**src/rtl/k_sel_vote.sv**
```systemverilog
// k-nearest-neighbour selector: keeps the K smallest (distance, class) candidates, then majority-votes the class.
// Optional K_SEL_TIE_NEAREST_EN: count ties go to the class with the nearer member (default: lower class index).
module k_sel_vote #(
   parameter int K       = 5,
   parameter int DIST_W  = 19,
   parameter int CLASS_W = 2
) (
   input  logic               clk,
   input  logic               reset_n,
   input  logic               in_valid,
   output logic               in_ready,
   input  logic [DIST_W-1:0]  dist_a,
   input  logic [DIST_W-1:0]  dist_b,
   input  logic [CLASS_W-1:0] class_a,
   input  logic [CLASS_W-1:0] class_b,
   input  logic               b_en,
   input  logic               in_last,
   output logic               out_valid,
   input  logic               out_ready,
   output logic [CLASS_W-1:0] vote_class,
   output logic [4:0]         vote_count,
   output logic [DIST_W-1:0]  nearest_dist,
   output logic               busy
);
   localparam int NCLASS = 2 ** CLASS_W;

   typedef enum logic [1:0] {COLLECT, VOTE, DONE} state_t;
   state_t state_q, state_d;

   logic [DIST_W-1:0]  dist_q [K];
   logic [DIST_W-1:0]  dist_d [K];
   logic [CLASS_W-1:0] cls_q  [K];
   logic [CLASS_W-1:0] cls_d  [K];
   logic [K-1:0]       occ_q, occ_d;

   logic [CLASS_W-1:0] idx_q, idx_d;
   logic [CLASS_W-1:0] best_class_q, best_class_d;
   logic [4:0]         best_count_q, best_count_d;
   logic [4:0]         best_rank_q, best_rank_d;

   logic [DIST_W-1:0]  m1_dist [K];
   logic [DIST_W-1:0]  m2_dist [K];
   logic [CLASS_W-1:0] m1_cls  [K];
   logic [CLASS_W-1:0] m2_cls  [K];
   logic [K-1:0]       m1_occ, m2_occ, ins_a, ins_b;
   logic               accept, take;
   logic [4:0]         vote_cnt, vote_rank;

   assign accept = in_valid && (state_q == COLLECT);

   // The list stays sorted with occupied entries first, so ins_* is monotonic:
   // the first set bit is the insertion slot and everything after it shifts down by one.
   for (genvar gi = 0; gi < K; gi++) begin : g_ins
      assign ins_a[gi] = !occ_q[gi] || (dist_a < dist_q[gi]);
      assign ins_b[gi] = !m1_occ[gi] || (dist_b < m1_dist[gi]);
      if (gi == 0) begin : g_head
         assign m1_dist[gi] = ins_a[gi] ? dist_a  : dist_q[gi];
         assign m1_cls[gi]  = ins_a[gi] ? class_a : cls_q[gi];
         assign m1_occ[gi]  = ins_a[gi] | occ_q[gi];
         assign m2_dist[gi] = ins_b[gi] ? dist_b  : m1_dist[gi];
         assign m2_cls[gi]  = ins_b[gi] ? class_b : m1_cls[gi];
         assign m2_occ[gi]  = ins_b[gi] | m1_occ[gi];
      end else begin : g_body
         assign m1_dist[gi] = !ins_a[gi] ? dist_q[gi] : (ins_a[gi-1] ? dist_q[gi-1] : dist_a);
         assign m1_cls[gi]  = !ins_a[gi] ? cls_q[gi]  : (ins_a[gi-1] ? cls_q[gi-1]  : class_a);
         assign m1_occ[gi]  = !ins_a[gi] ? occ_q[gi]  : (ins_a[gi-1] ? occ_q[gi-1]  : 1'b1);
         assign m2_dist[gi] = !ins_b[gi] ? m1_dist[gi] : (ins_b[gi-1] ? m1_dist[gi-1] : dist_b);
         assign m2_cls[gi]  = !ins_b[gi] ? m1_cls[gi]  : (ins_b[gi-1] ? m1_cls[gi-1]  : class_b);
         assign m2_occ[gi]  = !ins_b[gi] ? m1_occ[gi]  : (ins_b[gi-1] ? m1_occ[gi-1]  : 1'b1);
      end
   end

   // Count of the class under evaluation and the rank of its nearest member.
   always_comb begin
      vote_cnt  = '0;
      vote_rank = 5'(K);
      for (int i = K - 1; i >= 0; i--) begin
         if (occ_q[i] && (cls_q[i] == idx_q)) begin
            vote_cnt  = vote_cnt + 5'd1;
            vote_rank = 5'(i);
         end
      end
   end

`ifdef K_SEL_TIE_NEAREST_EN
   assign take = (vote_cnt > best_count_q) ||
                 ((vote_cnt == best_count_q) && (vote_cnt != '0) && (vote_rank < best_rank_q));
`else
   assign take = vote_cnt > best_count_q;
`endif

   always_comb begin
      state_d      = state_q;
      dist_d       = dist_q;
      cls_d        = cls_q;
      occ_d        = occ_q;
      idx_d        = idx_q;
      best_class_d = best_class_q;
      best_count_d = best_count_q;
      best_rank_d  = best_rank_q;
      case (state_q)
         COLLECT: begin
            if (accept) begin
               dist_d = b_en ? m2_dist : m1_dist;
               cls_d  = b_en ? m2_cls  : m1_cls;
               occ_d  = b_en ? m2_occ  : m1_occ;
               if (in_last) begin
                  state_d = VOTE;
                  idx_d   = '0;
               end
            end
         end
         VOTE: begin
            if (take) begin
               best_class_d = idx_q;
               best_count_d = vote_cnt;
               best_rank_d  = vote_rank;
            end
            idx_d = idx_q + 1'b1;
            if (idx_q == CLASS_W'(NCLASS - 1)) state_d = DONE;
         end
         DONE: begin
            if (out_ready) begin
               state_d      = COLLECT;
               occ_d        = '0;
               best_class_d = '0;
               best_count_d = '0;
               best_rank_d  = 5'(K);
               for (int i = 0; i < K; i++) begin
                  dist_d[i] = '1;
                  cls_d[i]  = '0;
               end
            end
         end
         default: state_d = COLLECT;
      endcase
   end

   always_ff @(posedge clk or negedge reset_n) begin
      if (!reset_n) begin
         state_q      <= COLLECT;
         occ_q        <= '0;
         idx_q        <= '0;
         best_class_q <= '0;
         best_count_q <= '0;
         best_rank_q  <= 5'(K);
         for (int i = 0; i < K; i++) begin
            dist_q[i] <= '1;
            cls_q[i]  <= '0;
         end
      end else begin
         state_q      <= state_d;
         occ_q        <= occ_d;
         idx_q        <= idx_d;
         best_class_q <= best_class_d;
         best_count_q <= best_count_d;
         best_rank_q  <= best_rank_d;
         for (int i = 0; i < K; i++) begin
            dist_q[i] <= dist_d[i];
            cls_q[i]  <= cls_d[i];
         end
      end
   end

   // Empty entries hold all-ones, so entry 0 is the nearest distance in every case.
   assign nearest_dist = dist_q[0];
   assign in_ready     = (state_q == COLLECT);
   assign busy         = (state_q != COLLECT);
   assign out_valid    = (state_q == DONE);
   assign vote_class   = best_class_q;
   assign vote_count   = best_count_q;
endmodule

```
**config.mk**
```make
export PLATFORM = asap7
export DESIGN_NAME = k_sel_vote
export DESIGN_NICKNAME = d
export VERILOG_FILES = /design/src/rtl/k_sel_vote.sv
export SDC_FILE = /design/constraint.sdc
export NUM_CORES = 1
export LEC_CHECK = 0
export ABC_AREA = 1
export BUFFER_PORTS_ARGS = -buffer_cell BUFx2_ASAP7_75t_R
export CORE_MARGIN = 1
export CORE_UTILIZATION = 25
export CORNER = BC
export DETAILED_ROUTE_END_ITERATION = 10
export SLEW_MARGIN = 10
export SYNTH_ARGS = -nofsm -noshare
export SYNTH_HDL_FRONTEND = slang
export SYNTH_SLANG_ARGS = --single-unit
```
**constraint.sdc**
```tcl
# times in ps, capacitances in fF
create_clock -name clk -period 500 [get_ports clk]
set_input_delay 125 -clock clk [delete_from_list [all_inputs] [get_ports clk]]
set_output_delay 125 -clock clk [all_outputs]
set_load 1 [all_outputs]
```
==> reports/metrics.cfg <==
[run_status]
status=complete, no violations

[detailed_routing]
drt-total-wl_microns=8120
m4_length_microns=644
detail_route.first_pass.iterations=4
vias=23300
detail-route-antenna-nets=0
via_per_inst=6.91
wl_m2_microns=3210
wl_per_cell_microns=2.41
dr_wl_m3_microns=4080
drt_iter0_drc=279
drc_errors=0

[layout]
layout-drive-gt1-share_pct=32.6
mostFrequentLayoutCells=NAND2x1 (431), NOR2x1 (393), BUFx3 (379)
stdcell_area_sq_um=339
stdcell_count=3370
areaGrowthSynthToFinish_pct=17.9
final_nets=3093
utilization_pct=29.6
n_fill_cell=5454
final_common_cell=NAND2x1
antennaDiodeCount=0

[floorplan]
die_w_microns=35.9
design.portCount=77
row_count=125
die_h_microns=35.9
coreArea_sq_mm=0.00114
dieArea_sq_mm=0.00129
start_util_pct=25.1

[cts]
clk-insertion-delay-late_ps=66
numCtsBuffers=17
cts_tree=built
cts_num_sinks=119
clockRootBuffer=BUFx8
ctsLongestPathBuffers=2
postCtsHoldBufs=0
path_clk_slew_ps=10
htree_levels=4
cts_setup_buffers=0
cts_resized=0

[synth]
syn_inst=2588
synth.distinct_cells=40
async_flop_share_pct=100
synth-main-ff-cell=DFFASRHQNx1
syn_area_sq_um=287
ys_seq_elements=119
syn_avg_cell_area_sq_um=0.111
ys_seq_area_share_pct=15.7
yosys_warnings=1

[placement]
portBuffers=74
hpwl_microns=6730
postPlaceCellArea_sq_um=332
globalplace.congestion=0.593
place_inst=3338

[global_route]
gr-total-overflow=0
grt_max_degree=57
grt_use_total_pct=7.70
grt_pass1_wl_microns=12100
first_global_vias=20400

[timing]
worstMarginPinSlew_ps=185
drv_slew=0
finalWorstPathRequiredPeriod_ps=498
finalSetupViolations=0
max_freq_ghz=2.01
fin_setup_tns_ps=0
rsz0062_at_grt=false
max_slew_margin_pct=42.2
hold_viol_final=0
skew_ps=7.92
fin_crit_sh_pct=99.5

[setup_path]
path_class=primary input to flop
critPathCapture=dist_q[50]
cp_max_fo=18
r2r-end=dist_q[50]
r2r_cells=20
rrSetupSlack_ps=29
arrival_ps=542
end_kind=flop
critPathLaunchType=primary input
required_ps=544
reg2reg_from=nearest_dist[14]
crit_start=dist_a[4]

[pwr]
leakage_uw=0.216
ir_worst_vdd_uv=6610
totalPowerFinal_uw=8080
power.density_mw_per_mm2=23800

[min_path]
min_path_type=flop to flop

[flow_run]
drv_cap=0

[report_power, final]
| part | internal (uW) | switching, uW |
|---|---|---|
| Sequential | 638 | 295 |
| Clock | 381 | 210 |
| Combinational | 2970 | 3580 |
| Total | 3990 | 4080 |
[cells by family after synthesis]
| family | count (synthesis) | share of synthesized area [%] |
|---|---|---|
| other | 2 | 0.0304 |
| DFF | 119 | 15.7 |
| adders and majority gates | 18 | 0.847 |
| xor gates and xnor gates | 148 | 8.29 |
| buffers and inverters | 470 | 10.8 |
| and+or+nand+nor | 1098 | 35.4 |
| AOI/OAI and AO/OA | 733 | 28.9 |
[layout make-up]
type / instances / area, sq um / area share (%)
clock inverters: 9 / 0.744 / 0.219
tie cells: 121 / 5.29 / 1.56
inverters: 262 / 11.7 / 3.45
multi-input cells: 1997 / 211 / 62.3
flip-flops and latches: 119 / 45.1 / 13.3
well taps: 313 / 9.13 / 2.69
clock buffers: 23 / 6.49 / 1.92
repair buffers: 526 / 49.3 / 14.5
[layer usage]
metal	up-vias	part of all wire [%]	global-route usage (%)
M3	1106	50	16.1
M1	8951	-	-
M4	83	7.9	1.52
M7	-	0	0
M6	0	0	0
M2	13200	40	18.2
M5	2	2.2	1.34
[state kept, by name, indices dropped and copies added, names as in the netlist]
name,flops
vote_count,3
idx_q,2
occ_q,5
state_q,2
nearest_dist,19
vote_class,2
dist_q,76
cls_q,10
[Yosys cell counts (20+ instances only)]
cell type / count / area [sq um]
XNOR2x2: 27 / 4.33
DFFASRHQNx1: 119 / 45.1
BUFx4f: 20 / 2.33
BUFx6f: 33 / 4.81
AO21x1: 88 / 7.70
NAND3x1: 41 / 6.58
BUFx3: 54 / 4.72
XOR2x2: 116 / 18.6
NOR2x1: 394 / 34.5
OA21x2: 51 / 5.21
NAND2x1: 431 / 37.7
OAI21x1: 258 / 30.1
INVx1: 251 / 11.0
AOI21x1: 291 / 33.9
AND2x2: 169 / 14.8
BUFx2: 99 / 7.22
[through the flow]
stage | setup slack (ps) | hold WS, ps
final | 2.33 | 41.4
after detailed placement | -39.1 | 41.1
after global routing | 2.46 | 42.6
after CTS | 23.8 | 41.3
after floorplan | 14.5 | 39.6
after global placement | -37.6 | 41.5
[critical path, stage by stage]
cell,delay (ps)
BUFx2,20
BUFx3,20
NAND2x1,10
NAND2x1,14
NOR3x1,16
AND2x2,20
NAND2x1,11
AOI21x1,12
OAI21x1,18
BUFx6f,21
NOR2x1,15
INVx1,13
NAND3x1,11
INVx1,13
NOR2x1,10
NAND2x1,10
NOR2x1,13
NAND2x1,25
AOI21x1,13
OAI21x1,23
BUFx3,32
AND2x2,21
OAI21x1,8
AOI21x1,10
[how the worst min path moves through the flow]
stage | from | end | slack [ps] | cells after the start
final | cls_q[9] | cls_q[9] | 41 | 1
after global routing | cls_q[9] | cls_q[9] | 43 | 1
after CTS | cls_q[9] | cls_q[9] | 41 | 1
after detailed placement | cls_q[9] | cls_q[9] | 41 | 1
after global placement | cls_q[9] | cls_q[9] | 42 | 1
after floorplan | cls_q[9] | cls_q[9] | 40 | 1
Power figures use the tool's default switching activity.
